**src/rtl/pfm_core_agent.sv**
```systemverilog
// pfm_core_agent: core-side prefetch monitor agent.
// Decode queue, retire delta coalescer and prediction serialiser.
module pfm_core_agent #(
  parameter int PCSIGN_W  = 13,
  parameter int ROBID_W   = 6,
  parameter int DECW_W    = 3,
  parameter int PFENTRY_W = 11,
  parameter int DELTA_W   = 16,
  parameter int WEIGHT_W  = 4,
  parameter int DEC_DEPTH = 4,
  parameter int FLUSH_TO  = 8,
  parameter int WMIN      = 4
) (
  input  logic                 clk,
  input  logic                 reset,
  input  logic                 dec_in_valid,
  output logic                 dec_in_retry,
  input  logic [PCSIGN_W-1:0]  dec_in_pcsign,
  input  logic [ROBID_W-1:0]   dec_in_rid,
  input  logic [DECW_W-1:0]    dec_in_decmask,
  output logic                 coretopfm_dec_valid,
  input  logic                 coretopfm_dec_retry,
  output logic [PCSIGN_W-1:0]  coretopfm_dec_pcsign,
  output logic [ROBID_W-1:0]   coretopfm_dec_rid,
  output logic [DECW_W-1:0]    coretopfm_dec_decmask,
  input  logic                 ret_in_valid,
  output logic                 ret_in_retry,
  input  logic [PFENTRY_W-1:0] ret_in_pfentry,
  input  logic [ROBID_W-1:0]   ret_in_rid,
  input  logic [DELTA_W-1:0]   ret_in_delta,
  output logic                 coretopfm_retire_valid,
  input  logic                 coretopfm_retire_retry,
  output logic [PFENTRY_W-1:0] coretopfm_retire_pfentry,
  output logic [ROBID_W-1:0]   coretopfm_retire_d0_rid,
  output logic [DELTA_W-1:0]   coretopfm_retire_d0_val,
  output logic [ROBID_W-1:0]   coretopfm_retire_d1_rid,
  output logic [DELTA_W-1:0]   coretopfm_retire_d1_val,
  output logic [ROBID_W-1:0]   coretopfm_retire_d2_rid,
  output logic [DELTA_W-1:0]   coretopfm_retire_d2_val,
  output logic [ROBID_W-1:0]   coretopfm_retire_d3_rid,
  output logic [DELTA_W-1:0]   coretopfm_retire_d3_val,
  input  logic                 pfmtocore_pred_valid,
  output logic                 pfmtocore_pred_retry,
  input  logic [PFENTRY_W-1:0] pfmtocore_pred_pfentry,
  input  logic [ROBID_W-1:0]   pfmtocore_pred_d0_rid,
  input  logic [DELTA_W-1:0]   pfmtocore_pred_d0_val,
  input  logic [WEIGHT_W-1:0]  pfmtocore_pred_d0_w,
  input  logic [ROBID_W-1:0]   pfmtocore_pred_d1_rid,
  input  logic [DELTA_W-1:0]   pfmtocore_pred_d1_val,
  input  logic [WEIGHT_W-1:0]  pfmtocore_pred_d1_w,
  input  logic [ROBID_W-1:0]   pfmtocore_pred_d2_rid,
  input  logic [DELTA_W-1:0]   pfmtocore_pred_d2_val,
  input  logic [WEIGHT_W-1:0]  pfmtocore_pred_d2_w,
  input  logic [ROBID_W-1:0]   pfmtocore_pred_d3_rid,
  input  logic [DELTA_W-1:0]   pfmtocore_pred_d3_val,
  input  logic [WEIGHT_W-1:0]  pfmtocore_pred_d3_w,
  output logic                 pf_req_valid,
  input  logic                 pf_req_retry,
  output logic [PFENTRY_W-1:0] pf_req_pfentry,
  output logic [ROBID_W-1:0]   pf_req_rid,
  output logic [DELTA_W-1:0]   pf_req_delta
);

  localparam int DPW = $clog2(DEC_DEPTH);
  localparam int FW  = $clog2(FLUSH_TO + 1);

  typedef struct packed {
    logic [PCSIGN_W-1:0] pcsign;
    logic [ROBID_W-1:0]  rid;
    logic [DECW_W-1:0]   decmask;
  } dec_t;

  typedef enum logic {IDLE, SEND} pstate_t;

  // ---------------- decode fifo ----------------
  dec_t           dec_mem [DEC_DEPTH];
  logic [DPW-1:0] dec_wr;
  logic [DPW-1:0] dec_rd;
  logic [DPW:0]   dec_cnt;
  logic           dec_full;
  logic           dec_push;
  logic           dec_pop;
  dec_t           dec_head;

  assign dec_full = dec_cnt == (DPW+1)'(DEC_DEPTH);
  assign dec_in_retry = dec_full;
  assign dec_push = dec_in_valid && !dec_full;
  assign coretopfm_dec_valid = dec_cnt != '0;
  assign dec_pop = coretopfm_dec_valid && !coretopfm_dec_retry;
  assign dec_head = coretopfm_dec_valid ? dec_mem[dec_rd] : '0;
  assign coretopfm_dec_pcsign  = dec_head.pcsign;
  assign coretopfm_dec_rid     = dec_head.rid;
  assign coretopfm_dec_decmask = dec_head.decmask;

  always_ff @(posedge clk) begin
    if (dec_push)
      dec_mem[dec_wr] <= '{dec_in_pcsign, dec_in_rid, dec_in_decmask};
  end

  always_ff @(posedge clk or negedge reset) begin
    if (!reset) begin
      dec_wr  <= '0;
      dec_rd  <= '0;
      dec_cnt <= '0;
    end else begin
      if (dec_push) dec_wr <= dec_wr + DPW'(1);
      if (dec_pop)  dec_rd <= dec_rd + DPW'(1);
      unique case ({dec_push, dec_pop})
        2'b10:   dec_cnt <= dec_cnt + (DPW+1)'(1);
        2'b01:   dec_cnt <= dec_cnt - (DPW+1)'(1);
        default: dec_cnt <= dec_cnt;
      endcase
    end
  end

  // ---------------- retire coalescer ----------------
  logic [PFENTRY_W-1:0] asm_pfentry;
  logic [2:0]           asm_cnt;
  logic [ROBID_W-1:0]   asm_rid [4];
  logic [DELTA_W-1:0]   asm_val [4];
  logic [FW-1:0]        flush_cnt;

  logic [PFENTRY_W-1:0] out_pfentry;
  logic [ROBID_W-1:0]   out_rid [4];
  logic [DELTA_W-1:0]   out_val [4];

  logic               fill;
  logic               mismatch;
  logic               timeout_close;
  logic               last_fill;
  logic               close_req;
  logic               out_free;
  logic               close_fire;
  logic               accept;
  logic [ROBID_W-1:0] pkt_rid [4];
  logic [DELTA_W-1:0] pkt_val [4];

  always_comb begin
    fill = ret_in_valid && ret_in_delta != '0 &&
           (asm_cnt == 3'd0 || ret_in_pfentry == asm_pfentry);
    mismatch = ret_in_valid && ret_in_delta != '0 && asm_cnt != 3'd0 &&
               ret_in_pfentry != asm_pfentry;
    // an accept in the timeout cycle counts as activity, so no flush
    timeout_close = !ret_in_valid && asm_cnt != 3'd0 &&
                    flush_cnt == FW'(FLUSH_TO);
    last_fill  = fill && asm_cnt == 3'd3;
    close_req  = mismatch || timeout_close || last_fill;
    out_free   = !coretopfm_retire_valid || !coretopfm_retire_retry;
    close_fire = close_req && out_free;
    ret_in_retry = close_req && !out_free;
    accept = ret_in_valid && !ret_in_retry;
    for (int i = 0; i < 4; i++) begin
      pkt_rid[i] = asm_rid[i];
      pkt_val[i] = asm_val[i];
    end
    if (last_fill) begin
      pkt_rid[3] = ret_in_rid;
      pkt_val[3] = ret_in_delta;
    end
  end

  always_ff @(posedge clk or negedge reset) begin
    if (!reset) begin
      asm_pfentry <= '0;
      asm_cnt     <= '0;
      flush_cnt   <= '0;
      for (int i = 0; i < 4; i++) begin
        asm_rid[i] <= '0;
        asm_val[i] <= '0;
      end
    end else begin
      if (accept)
        flush_cnt <= '0;
      else if (flush_cnt != FW'(FLUSH_TO))
        flush_cnt <= flush_cnt + FW'(1);
      if (close_fire) begin
        for (int i = 0; i < 4; i++) begin
          asm_rid[i] <= '0;
          asm_val[i] <= '0;
        end
        if (mismatch) begin
          asm_pfentry <= ret_in_pfentry;
          asm_cnt     <= 3'd1;
          asm_rid[0]  <= ret_in_rid;
          asm_val[0]  <= ret_in_delta;
        end else begin
          asm_pfentry <= '0;
          asm_cnt     <= '0;
        end
      end else if (accept && fill) begin
        asm_pfentry          <= ret_in_pfentry;
        asm_cnt              <= asm_cnt + 3'd1;
        asm_rid[asm_cnt[1:0]] <= ret_in_rid;
        asm_val[asm_cnt[1:0]] <= ret_in_delta;
      end
    end
  end

  always_ff @(posedge clk or negedge reset) begin
    if (!reset) begin
      coretopfm_retire_valid <= 1'b0;
      out_pfentry <= '0;
      for (int i = 0; i < 4; i++) begin
        out_rid[i] <= '0;
        out_val[i] <= '0;
      end
    end else if (close_fire) begin
      coretopfm_retire_valid <= 1'b1;
      out_pfentry <= asm_pfentry;
      for (int i = 0; i < 4; i++) begin
        out_rid[i] <= pkt_rid[i];
        out_val[i] <= pkt_val[i];
      end
    end else if (coretopfm_retire_valid && !coretopfm_retire_retry) begin
      coretopfm_retire_valid <= 1'b0;
      out_pfentry <= '0;
      for (int i = 0; i < 4; i++) begin
        out_rid[i] <= '0;
        out_val[i] <= '0;
      end
    end
  end

  assign coretopfm_retire_pfentry = out_pfentry;
  assign coretopfm_retire_d0_rid = out_rid[0];
  assign coretopfm_retire_d0_val = out_val[0];
  assign coretopfm_retire_d1_rid = out_rid[1];
  assign coretopfm_retire_d1_val = out_val[1];
  assign coretopfm_retire_d2_rid = out_rid[2];
  assign coretopfm_retire_d2_val = out_val[2];
  assign coretopfm_retire_d3_rid = out_rid[3];
  assign coretopfm_retire_d3_val = out_val[3];

  // ---------------- prediction serialiser ----------------
  logic [ROBID_W-1:0]  in_rid [4];
  logic [DELTA_W-1:0]  in_val [4];
  logic [WEIGHT_W-1:0] in_w   [4];
  logic [3:0]          in_mask;

  assign in_rid[0] = pfmtocore_pred_d0_rid;
  assign in_rid[1] = pfmtocore_pred_d1_rid;
  assign in_rid[2] = pfmtocore_pred_d2_rid;
  assign in_rid[3] = pfmtocore_pred_d3_rid;
  assign in_val[0] = pfmtocore_pred_d0_val;
  assign in_val[1] = pfmtocore_pred_d1_val;
  assign in_val[2] = pfmtocore_pred_d2_val;
  assign in_val[3] = pfmtocore_pred_d3_val;
  assign in_w[0]   = pfmtocore_pred_d0_w;
  assign in_w[1]   = pfmtocore_pred_d1_w;
  assign in_w[2]   = pfmtocore_pred_d2_w;
  assign in_w[3]   = pfmtocore_pred_d3_w;

  always_comb begin
    for (int i = 0; i < 4; i++)
      in_mask[i] = in_w[i] >= WEIGHT_W'(WMIN) && in_val[i] != '0;
  end

  pstate_t              state;
  pstate_t              state_n;
  logic [3:0]           p_mask;
  logic [3:0]           mask_n;
  logic [3:0]           low;
  logic [1:0]           sel;
  logic                 cap;
  logic [PFENTRY_W-1:0] p_pfentry;
  logic [ROBID_W-1:0]   p_rid [4];
  logic [DELTA_W-1:0]   p_val [4];

  always_comb begin
    low = p_mask & (~p_mask + 4'd1);
    unique case (1'b1)
      low[1]:  sel = 2'd1;
      low[2]:  sel = 2'd2;
      low[3]:  sel = 2'd3;
      default: sel = 2'd0;
    endcase
  end

  always_comb begin
    state_n = state;
    mask_n  = p_mask;
    cap     = 1'b0;
    pfmtocore_pred_retry = state == SEND;
    pf_req_valid         = state == SEND;
    unique case (state)
      IDLE: begin
        if (pfmtocore_pred_valid) begin
          cap = 1'b1;
          if (in_mask != 4'd0) state_n = SEND;
        end
      end
      SEND: begin
        if (!pf_req_retry) begin
          mask_n = p_mask & ~low;
          if (mask_n == 4'd0) state_n = IDLE;
        end
      end
      default: state_n = IDLE;
    endcase
  end

  always_ff @(posedge clk or negedge reset) begin
    if (!reset) begin
      state     <= IDLE;
      p_mask    <= '0;
      p_pfentry <= '0;
      for (int i = 0; i < 4; i++) begin
        p_rid[i] <= '0;
        p_val[i] <= '0;
      end
    end else begin
      state  <= state_n;
      p_mask <= cap ? in_mask : mask_n;
      if (cap) begin
        p_pfentry <= pfmtocore_pred_pfentry;
        for (int i = 0; i < 4; i++) begin
          p_rid[i] <= in_rid[i];
          p_val[i] <= in_val[i];
        end
      end
    end
  end

  assign pf_req_pfentry = pf_req_valid ? p_pfentry : '0;
  assign pf_req_rid     = pf_req_valid ? p_rid[sel] : '0;
  assign pf_req_delta   = pf_req_valid ? p_val[sel] : '0;

endmodule

```
**config.mk**
```make
export PLATFORM = ihp-sg13g2
export DESIGN_NAME = pfm_core_agent
export DESIGN_NICKNAME = d
export VERILOG_FILES = /design/src/rtl/pfm_core_agent.sv
export SDC_FILE = /design/constraint.sdc
export NUM_CORES = 1
export LEC_CHECK = 0
export BUFFER_PORTS_ARGS = -buffer_cell sg13g2_buf_4
export CAP_MARGIN = 0
export CORE_ASPECT_RATIO = 0.8
export CORE_MARGIN = 18
export CORE_UTILIZATION = 30
export CTS_CLUSTER_SIZE = 8
export DETAILED_ROUTE_END_ITERATION = 10
export REMOVE_ABC_BUFFERS = 1
export SETUP_SLACK_MARGIN = 0.3
export SKIP_CTS_REPAIR_TIMING = 1
export SLEW_MARGIN = 15
export SYNTH_ARGS = -nofsm -noshare
export SYNTH_HDL_FRONTEND = slang
export SYNTH_SLANG_ARGS = --single-unit
export TNS_END_PERCENT = 50
```
**constraint.sdc**
```tcl
create_clock -name clk -period 2 [get_ports clk]
set_clock_uncertainty 0.1 [all_clocks]
set_input_delay 0.1 -clock clk [delete_from_list [all_inputs] [get_ports clk]]
set_output_delay 0.1 -clock clk [all_outputs]
set_load 0.05 [all_outputs]
```
==> results.txt, run 1 <==
status = finished, final reports clean
I/O pin count = 338
largest net degree at the start of global routing = 9
ratio of cells with drive above 1 in the final layout = 0.2306
residual overflow from global routing = 0
critical path fanouts, max = 7
Final Max Tran Viols = 0
most area-hungry cell type in the Yosys netlist = sg13g2_dfrbpq_1
clock tree from TritonCTS = done
post-synthesis instance area = 33550 µm²
remaining number of nets flagged by the antenna check after routing = 0
area delta synth->final = 39.66%
number of well-tap cells placed = 0
root buffer cell = sg13g2_buf_16
number of diodes = 0
number of buffers created by CTS = 60
endpoint required time on the critical path = 2.08 ns
initial core utilization = 0.3047
CORE AREA = 110100 µm²
antenna violations before repair = 0
sequential share of the synthesized area = 0.5914
#FFs+latches synth = 405
Leak = 4406 nW
relative max-transition margin = 0.8370
vias in the first global route = 14290
die outline height = 335.1 µm
area share of the largest cell type after synthesis = 0.5914
die boundary width = 409.9 µm
power per unit of standard cell area = 731.9 nW/µm²
wire length of the first global-routing pass = 111.2 mm
filler cell count in the final layout = 6215
total global routing track utilization = 0.06905
routed vias = 14250
post-detailed-route DRC marker count = 0
Cell variety after synth = 32
total of warnings raised by yosys = 1
average footprint of a synthesized cell = 21.90 µm²
Gate Count Post-Synth = 1532
part of the cycle the worst path needs = 0.9070
number of max-fanout violations in the final report = 0
Highest Clock Rate = 551.3 MHz
Peak VDD IR = 13.65 mV
final critical-path setup slack = 0.1860 ns
deepest level of the CTS H-tree = 3
NumNets Final = 2490
weighted congestion at the end of routability-driven global placement = 0.4730
classification of the worst setup path = reg2reg
Final Hold Slack = 0.02383 ns
Avg Vias per Cell = 6.154
path class of the lowest-slack min-delay path = in2reg
Total Die Area = 137300 µm²
hold violation total from the final report = 0
port bufs = 329
Reg clk slew, reported paths = 0.03 ns
Core Rows = 78
Iter 0 DRT Violations = 730
fin crit period = 1.814 ns
sum of routed wire length over all layers = 80.70 mm
kind of capture point of the worst setup path = register
MaxCap Viol Count = 0
transition time at the pin with the least slew margin = 0.4087 ns
Final setup violation count = 0
worst setup timing slack at the placement stage = -0.009412 ns
number of sinks driven by the clock tree = 405
Final HPWL DP = 59.60 mm
number of iterations in the first detailed-routing pass = 5
routed wire length per instance = 34.84 µm
Worst setup SP type = register
Worst EP arrival = 1.89 ns
Max Buffers Root-to-Sink = 3
Clk Latency, worst-skew pair = 0.29 ns
RSZ-0062 raised after global routing = yes
top post-synthesis cells by area = sg13g2_dfrbpq_1, sg13g2_mux2_1, sg13g2_a21o_1, sg13g2_mux4_1, sg13g2_and2_1
[cells in the mapped netlist (all sizes together)]
| cell | instances |
|---|---|
| dfrbpq | 405 |
| mux2 | 209 |
| a21o | 146 |
| buf | 122 |
| and2 | 114 |
| nand2 | 102 |
| inv | 85 |
| o21ai | 75 |
| mux4 | 44 |
| nor2 | 42 |
| a221oi | 28 |
| nor2b | 28 |
| nor3 | 26 |
| nor4 | 25 |
| nand2b | 24 |
| xor2 | 14 |
| a21oi | 9 |
| nand4 | 8 |
| nand3 | 7 |
| xnor2 | 6 |
| a22oi | 3 |
| and4 | 3 |
| or2 | 3 |
| and3 | 1 |
| nand3b | 1 |
| or3 | 1 |
| tiehi | 1 |
[critical path, cell delays in order, from the launching register on]
cell and delay [ns]:
sg13g2_dfrbpq_2 0.18, sg13g2_xor2_1 0.11, sg13g2_nor4_2 0.19, sg13g2_buf_2 0.12, sg13g2_and4_2 0.24, sg13g2_buf_2 0.11
sg13g2_nand3_1 0.13, sg13g2_buf_8 0.13, sg13g2_buf_2 0.10, sg13g2_mux2_1 0.18, sg13g2_a21o_1 0.11
[placed cells by master (no fill, tap or decap), types with 3 or more instances in the layout]
cell,count
sg13g2_buf_16,81
sg13g2_buf_4,349
sg13g2_nor3_1,12
sg13g2_xnor2_1,6
sg13g2_a22oi_1,3
sg13g2_xor2_1,14
sg13g2_buf_2,45
sg13g2_nor2_1,38
sg13g2_nand4_1,8
sg13g2_and2_1,114
sg13g2_mux4_1,44
sg13g2_nor3_2,14
sg13g2_nor4_1,22
sg13g2_buf_1,151
sg13g2_inv_1,85
sg13g2_nor4_2,3
sg13g2_tiehi,88
sg13g2_a21o_1,145
sg13g2_nor2_2,4
sg13g2_dfrbpq_1,403
sg13g2_nand3_1,7
sg13g2_nand2_1,102
sg13g2_dlygate4sd3_1,165
sg13g2_o21ai_1,75
sg13g2_a21oi_1,8
sg13g2_nor2b_1,26
sg13g2_nand2b_1,23
sg13g2_mux2_1,209
sg13g2_buf_8,28
sg13g2_a221oi_1,28
[kinds of logic after synthesis]
group / count (synthesis) / synth area share
AOI/OAI and AO/OA: 261 / 0.09124
xor gates and xnor gates: 20 / 0.008654
buffers and inverters: 207 / 0.04619
DFF: 405 / 0.5914
muxes: 253 / 0.1630
other: 1 / 0.0002163
and+or+nand+nor: 385 / 0.09925
[stage by stage]
| step | total power, mW | area, µm² | std cells | util | TNS (ns) |
|---|---|---|---|---|---|
| 4_1_cts | 33.41 | 42770 | 2117 | 0.3885 | -0.1102 |
| 6_report | 34.29 | 46850 | 2316 | 0.4255 | 0 |
| 5_1_grt | 35.47 | 46850 | 2316 | 0.4255 | 0 |
| 2_1_floorplan | 22.69 | 33090 | 1497 | - | -691.06 |
| 3_5_place_dp | 26.14 | 39800 | 2051 | 0.3615 | -0.02222 |
| 3_3_place_gp | 25.96 | 39800 | 2051 | 0.3615 | 0 |
[where the power goes]
part | switching [mW] | internal, mW
registers | 0.995 | 14.6
logic | 5.57 | 5.93
clock network | 2.47 | 4.75
total | 9.04 | 25.2
[registers in the layout (all words and copies together), names as in the netlist, 2 cells and up]
name,count
dec_rd,2
coretopfm_retire_d1_rid,6
p_val,64
coretopfm_retire_d0_rid,6
dec_wr,2
coretopfm_retire_d2_val,16
coretopfm_retire_d2_rid,6
coretopfm_retire_d1_val,16
coretopfm_retire_d3_val,16
asm_val,64
flush_cnt,4
coretopfm_retire_pfentry,11
p_pfentry,11
asm_pfentry,11
dec_cnt,3
asm_rid,24
asm_cnt,3
coretopfm_retire_d0_val,16
dec_mem,88
coretopfm_retire_d3_rid,6
p_rid,24
p_mask,4
[worst paths after layout]
check / cells past startpoint / to / slack, ns / startpoint
max: 10 / coretopfm_retire_d3_val[5] / 0.19 / asm_pfentry[4]
min: 4 / dec_wr[0] / 0.02 / dec_in_valid
max in group asynchronous: 4 / coretopfm_retire_d1_val[4] / 1.12 / reset
max reg2reg: 10 / coretopfm_retire_d3_val[5] / 0.19 / asm_pfentry[4]
min reg2reg: 2 / asm_val[33] / 0.19 / asm_val[33]
min in group asynchronous: 2 / asm_rid[23] / 0.12 / reset
[area by class of cell]
type	instances	area (µm²)	share of cell area
flip-flops and latches	405	19840	0.4236
repair buffers	753	10630	0.2268
inverters	85	462.7	0.009875
tie cells	88	638.7	0.01363
multi-input cells	919	12310	0.2627
clock buffers	66	2972	0.06343
[per-layer routing]
metal   wire length (µm)  GRT usage
Metal5                 4          0
Metal4              2261   0.001363
Metal3             31650     0.1027
Metal2             46780     0.1795
(Power assumes the default switching activity.)
==> run 2: changes to the inputs <==
Settings changed: CORE_UTILIZATION 30 to 55, PLACE_DENSITY_LB_ADDON set to 0.12.
==> results.txt, run 2 (synthesized netlist as in run 1, its figures left out) <==
status = finished, final reports clean
area taken by flip-flops and latches = 19850 µm² (about the same)
die outline height = 256.9 µm (-23%)
Worst setup SP type = register
Leak = 1346 nW (-69%)
most used cells in the layout excluding fill and tap cells = sg13g2_dfrbpq_1, sg13g2_buf_4, sg13g2_mux2_1
classification of the worst setup path = reg2reg
area delta synth->final = 38.86%
weighted congestion at the end of routability-driven global placement = 0.6029 (+27%)
number of well-tap cells placed = 0 (unchanged)
Avg Vias per Cell = 6.148 (about the same)
transition time at the pin with the least slew margin = 0.4556 ns (+0.04698 ns)
launch point of the critical path = asm_pfentry[3]
part of the cycle the worst path needs = 0.8709 (-0.03612)
Critical path destination = coretopfm_retire_pfentry[10]
Peak VDD IR = 17.83 mV (+31%)
critical path fanouts, max = 8 (+1)
kind of capture point of the worst setup path = register
number of max-fanout violations in the final report = 0 (unchanged)
worst reg2reg path endpoint = coretopfm_retire_pfentry[10]
hold violation total from the final report = 0 (unchanged)
vias in the first global route = 14160 (-0.89%)
Max Buffers Root-to-Sink = 3 (unchanged)
fin crit period = 1.742 ns (-0.07225 ns)
footprint of the multi-input gates = 12330 µm² (+0.22%)
CORE AREA = 60410 µm² (-45%)
Worst EP arrival = 1.88 ns (about the same)
relative max-transition margin = 0.8183 (-0.01874)
cells traversed along the worst timing path = xor2_1 -> nor4_2 -> and4_2 -> a221oi_1 -> buf_1 -> buf_2 -> buf_2 -> buf_1 -> and2_1 -> a21o_1
register-to-register path setup slack = 0.26 ns (+0.07 ns)
number of buffers created by CTS = 60 (unchanged)
worst reg2reg path depth = 10 (unchanged)
setup TNS after final layout = 0 ns (unchanged)
largest net degree at the start of global routing = 9 (unchanged)
flip-flop count of the largest register after layout = 88 (unchanged)
Total Die Area = 80180 µm² (-42%)
number of diodes = 0 (unchanged)
Final setup violation count = 0 (unchanged)
routed wire length per instance = 32.96 µm (-5.4%)
routed vias = 14300 (+0.29%)
I/O pin count = 338 (unchanged)
critical path's slowest cell = sg13g2_and4_2
Final Max Tran Viols = 0 (unchanged)
path class of the lowest-slack min-delay path = in2reg
residual overflow from global routing = 0 (unchanged)
NumNets Final = 2499 (+0.36%)
clock tree from TritonCTS = done
Final HPWL DP = 52.92 mm (-11%)
endpoint required time on the critical path = 2.13 ns (+0.05 ns)
total global routing track utilization = 0.1087 (+0.03970)
Clk Latency, worst-skew pair = 0.35 ns (+0.06 ns)
initial core utilization = 0.5554 (+0.2507)
Highest Clock Rate = 574.1 MHz (+4.1%)
delay of the slowest critical-path stage = 0.26 ns (+0.02 ns)
total chip power = 33.64 mW (-1.9%)
root buffer cell = sg13g2_buf_8
port bufs = 329 (unchanged)
wire length of the first global-routing pass = 103.4 mm (-7.1%)
Reg clk slew, reported paths = 0.03 ns (about the same)
sum of routed wire length over all layers = 76.62 mm (-5.0%)
die boundary width = 312.1 µm (-24%)
antenna violations before repair = 0 (unchanged)
FF-to-FF Start = asm_pfentry[3]
deepest level of the CTS H-tree = 3 (unchanged)
ratio of cells with drive above 1 in the final layout = 0.2323 (+0.001688)
post-detailed-route DRC marker count = 0 (unchanged)
fraction of the core area covered by cells at the end of the flow = 0.7711 (+0.3456)
Iter 0 DRT Violations = 937 (+28%)
commonest non-fill, non-tap cell in the layout = sg13g2_dfrbpq_1
MaxCap Viol Count = 0 (unchanged)
Core Rows = 58 (-26%)
RSZ-0062 raised after global routing = yes
number of sinks driven by the clock tree = 405 (unchanged)
number of iterations in the first detailed-routing pass = 5 (unchanged)
filler cell count in the final layout = 2172 (-65%)
remaining number of nets flagged by the antenna check after routing = 0 (unchanged)
power per unit of standard cell area = 722.1 nW/µm² (-1.3%)
largest register by flop count = dec_mem
Regs by FF count = dec_mem (88), asm_val (64), p_val (64)
==> run 2: worst min-delay path by stage <==
stage / endpoint / cells past startpoint / start / slack [ns]
after floorplan: dec_cnt[1] / 1 / coretopfm_dec_retry / 0.09
after global placement: asm_pfentry[3] / 3 / ret_in_pfentry[3] / 0.18
after detailed placement: asm_pfentry[9] / 3 / ret_in_pfentry[9] / 0.18
after CTS: asm_pfentry[2] / 3 / ret_in_pfentry[2] / -0.19
after global routing: coretopfm_retire_d3_val[14] / 3 / ret_in_delta[14] / 0.005
final: p_mask[1] / 4 / pfmtocore_pred_d1_w[3] / 0.03
==> run 2: cell type report <==
| type | instances | area share |
|---|---|---|
| Tie cell | 88 | 0.01371 |
| Sequential cell | 405 | 0.4262 |
| Multi-Input combinational cell | 919 | 0.2648 |
| Timing Repair Buffer | 762 | 0.2256 |
| Clock buffer | 66 | 0.05960 |
| Inverter | 85 | 0.01005 |
==> run 2: metrics by stage <==
step	std cells	cell area (µm²)	hold WS, ns	worst slack, ns
floorplan	1497	33090	0.08654	-2.688
global placement	2035	39530	0.1829	0.09216
detailed placement	2035	39530	0.1850	0.02406
CTS	2101	42310	-0.1924	0.004831
global route	2325	46580	0.005181	0.1360
finish	2325	46580	0.03014	0.2582
==> run 2: critical path, delay by kind of cell (launching register included) <==
| family | cells | cell delay [ns] |
|---|---|---|
| compound gates | 2 | 0.22 |
| xor+xnor | 1 | 0.10 |
| buf+inv | 4 | 0.45 |
| flops | 1 | 0.19 |
| simple gates | 3 | 0.55 |
==> run 2: report_power, final <==
group	switching, mW	internal (mW)
sequential	1.05	14.6
combinational	5.53	5.75
clock	2.34	4.40
total	8.92	24.7
==> run 2: layer usage <==
metal	vias up	wire, µm	global-route usage
Metal5	-	25	0
Metal4	6	2980	0.0009156
Metal3	380	32400	0.1799
Metal2	6725	41220	0.2631
Metal1	7184	-	-
==> run 3: changes to the inputs <==
Settings changed: CORE_UTILIZATION 55 to 51.
Clock period 2 ns to 1.5 ns, I/O delays scaled along.
==> results.txt, run 3 (synthesized netlist as in run 1, its figures left out) <==
status = finished with violations
violations in the final reports = negative setup slack
initial core utilization = 0.5170 (-0.03833)
Max Buffers Root-to-Sink = 3 (unchanged)
total chip power = 47.40 mW (+41%)
remaining number of nets flagged by the antenna check after routing = 0 (unchanged)
residual overflow from global routing = 0 (unchanged)
Cell Count Post-Placement = 2142 (+5.3%)
Final HPWL DP = 54.75 mm (+3.5%)
largest register by flop count = dec_mem
Avg Vias per Cell = 5.966 (-3.0%)
Final setup violation count = 208 (+208)
Reg clk slew, reported paths = 0.03 ns (about the same)
number of max-fanout violations in the final report = 0 (unchanged)
Final Max Tran Viols = 0 (unchanged)
Peak VDD IR = 15.74 mV (-12%)
most used cells in the layout excluding fill and tap cells = sg13g2_dfrbpq_1, sg13g2_buf_4, sg13g2_mux2_1
wire length of the first global-routing pass = 105.6 mm (+2.2%)
post-detailed-route DRC marker count = 0 (unchanged)
startpoint of the lowest-slack hold path = ret_in_delta[13]
ratio of cells with drive above 1 in the final layout = 0.2650 (+0.03272)
clock tree from TritonCTS = done
deepest level of the CTS H-tree = 3 (unchanged)
flip-flop count of the largest register after layout = 88 (unchanged)
part of the cycle the worst path needs = 1.174 (+0.3036)
final critical-path setup slack = -0.2617 ns (-0.5199 ns)
CORE AREA = 64880 µm² (+7.4%)
Clk Latency, worst-skew pair = 0.29 ns (-0.06 ns)
setup TNS after final layout = -38.13 ns (-38.13 ns)
FF-to-FF Start = asm_pfentry[6]
fraction of the core area covered by cells at the end of the flow = 0.7531 (-0.01807)
worst reg2reg path depth = 9 (-1)
root buffer cell = sg13g2_buf_16
transition time at the pin with the least slew margin = 0.4170 ns (-0.03866 ns)
relative max-transition margin = 0.8337 (+0.01542)
Highest Clock Rate = 567.6 MHz (-1.1%)
vias in the first global route = 14680 (+3.6%)
number of well-tap cells placed = 0 (unchanged)
kind of capture point of the worst setup path = register
die outline height = 265.4 µm (+3.3%)
count of non-filler cells in the finished layout = 2404 (+3.4%)
fin crit period = 1.762 ns (+0.01992 ns)
worst reg2reg path endpoint = asm_rid[7]
Total Die Area = 85650 µm² (+6.8%)
sum of routed wire length over all layers = 76.09 mm (-0.70%)
Regs by FF count = dec_mem (88), asm_val (64), p_val (64)
antenna violations before repair = 0 (unchanged)
I/O pin count = 338 (unchanged)
area delta synth->final = 45.65%
number of diodes = 0 (unchanged)
largest net degree at the start of global routing = 9 (unchanged)
routed vias = 14340 (+0.34%)
number of iterations in the first detailed-routing pass = 4 (-1)
Leak = 1533 nW (+14%)
commonest non-fill, non-tap cell in the layout = sg13g2_dfrbpq_1
port bufs = 329 (unchanged)
Final Hold Slack = 0.02868 ns (-0.001463 ns)
routed wire length per instance = 31.65 µm (-4.0%)
Worst setup SP type = register
path class of the lowest-slack min-delay path = in2reg
Core Rows = 60 (+3.4%)
weighted congestion at the end of routability-driven global placement = 0.5987 (-0.70%)
RSZ-0062 raised after global routing = yes
critical path fanouts, max = 7 (-1)
classification of the worst setup path = reg2reg
NumNets Final = 2578 (+3.2%)
Iter 0 DRT Violations = 785 (-16%)
worst min-delay path endpoint = asm_val[29]
endpoint required time on the critical path = 1.55 ns (-0.58 ns)
hold violation total from the final report = 0 (unchanged)
register-to-register path setup slack = -0.26 ns (-0.52 ns)
die boundary width = 322.7 µm (+3.4%)
total global routing track utilization = 0.1047 (-0.004063)
number of sinks driven by the clock tree = 405 (unchanged)
MaxCap Viol Count = 0 (unchanged)
number of buffers created by CTS = 60 (unchanged)
cell count of the worst hold path = 4 (unchanged)
power per unit of standard cell area = 970.1 nW/µm² (+34%)
Worst EP arrival = 1.81 ns (-0.07 ns)
==> run 3: final cells by class <==
type	instances	area [µm²]
Clock buffer	66	2972
Fill cell	2429	16020
Inverter	85	468.1
Multi-Input combinational cell	919	12360
Sequential cell	405	19860
Tie cell	88	638.7
Timing Repair Buffer	841	12560
==> run 3: worst max-delay path, stage by stage, from the launching register on <==
cell             delay [ns]
sg13g2_dfrbpq_2        0.18
sg13g2_xor2_1          0.10
sg13g2_nor4_2          0.15
sg13g2_buf_2           0.12
sg13g2_and4_2          0.23
sg13g2_a221oi_1        0.17
sg13g2_buf_1           0.13
sg13g2_or2_2           0.21
sg13g2_buf_4           0.13
sg13g2_o21ai_1         0.10
==> run 3: worst max-delay path by stage <==
stage | startpoint | endpoint | slack (ns)
2_1_floorplan | pf_req_valid | p_pfentry[0] | -3.19
3_3_place_gp | asm_pfentry[7] | coretopfm_retire_pfentry[9] | -0.26
3_5_place_dp | asm_pfentry[6] | coretopfm_retire_pfentry[7] | -0.31
4_1_cts | asm_pfentry[6] | ret_in_retry | -0.37
5_1_grt | asm_pfentry[7] | asm_val[30] | -0.35
6_report | asm_pfentry[6] | asm_rid[7] | -0.26
==> run 3: power by group <==
part           switching [mW]  internal [mW]  total, mW
registers                1.33           19.4       20.8
logic                    7.68           9.40       17.1
clock network            3.21           6.34       9.55
total                    12.2           35.2       47.4
==> run 3: metrics by stage <==
stage	cell area, µm²	setup WS, ns
global placement	41170	-0.2630
finish	48860	-0.2617
global route	48860	-0.3535
CTS	44150	-0.3679
floorplan	33090	-3.188
detailed placement	41170	-0.3060
==> run 3: per-layer routing <==
layer	wire length, µm	global-route usage	vias to the layer above
Metal5	0	0	-
Metal3	32030	0.1699	225
Metal2	42790	0.2552	6761
Metal1	-	-	7357
Metal4	1270	0.002258	0
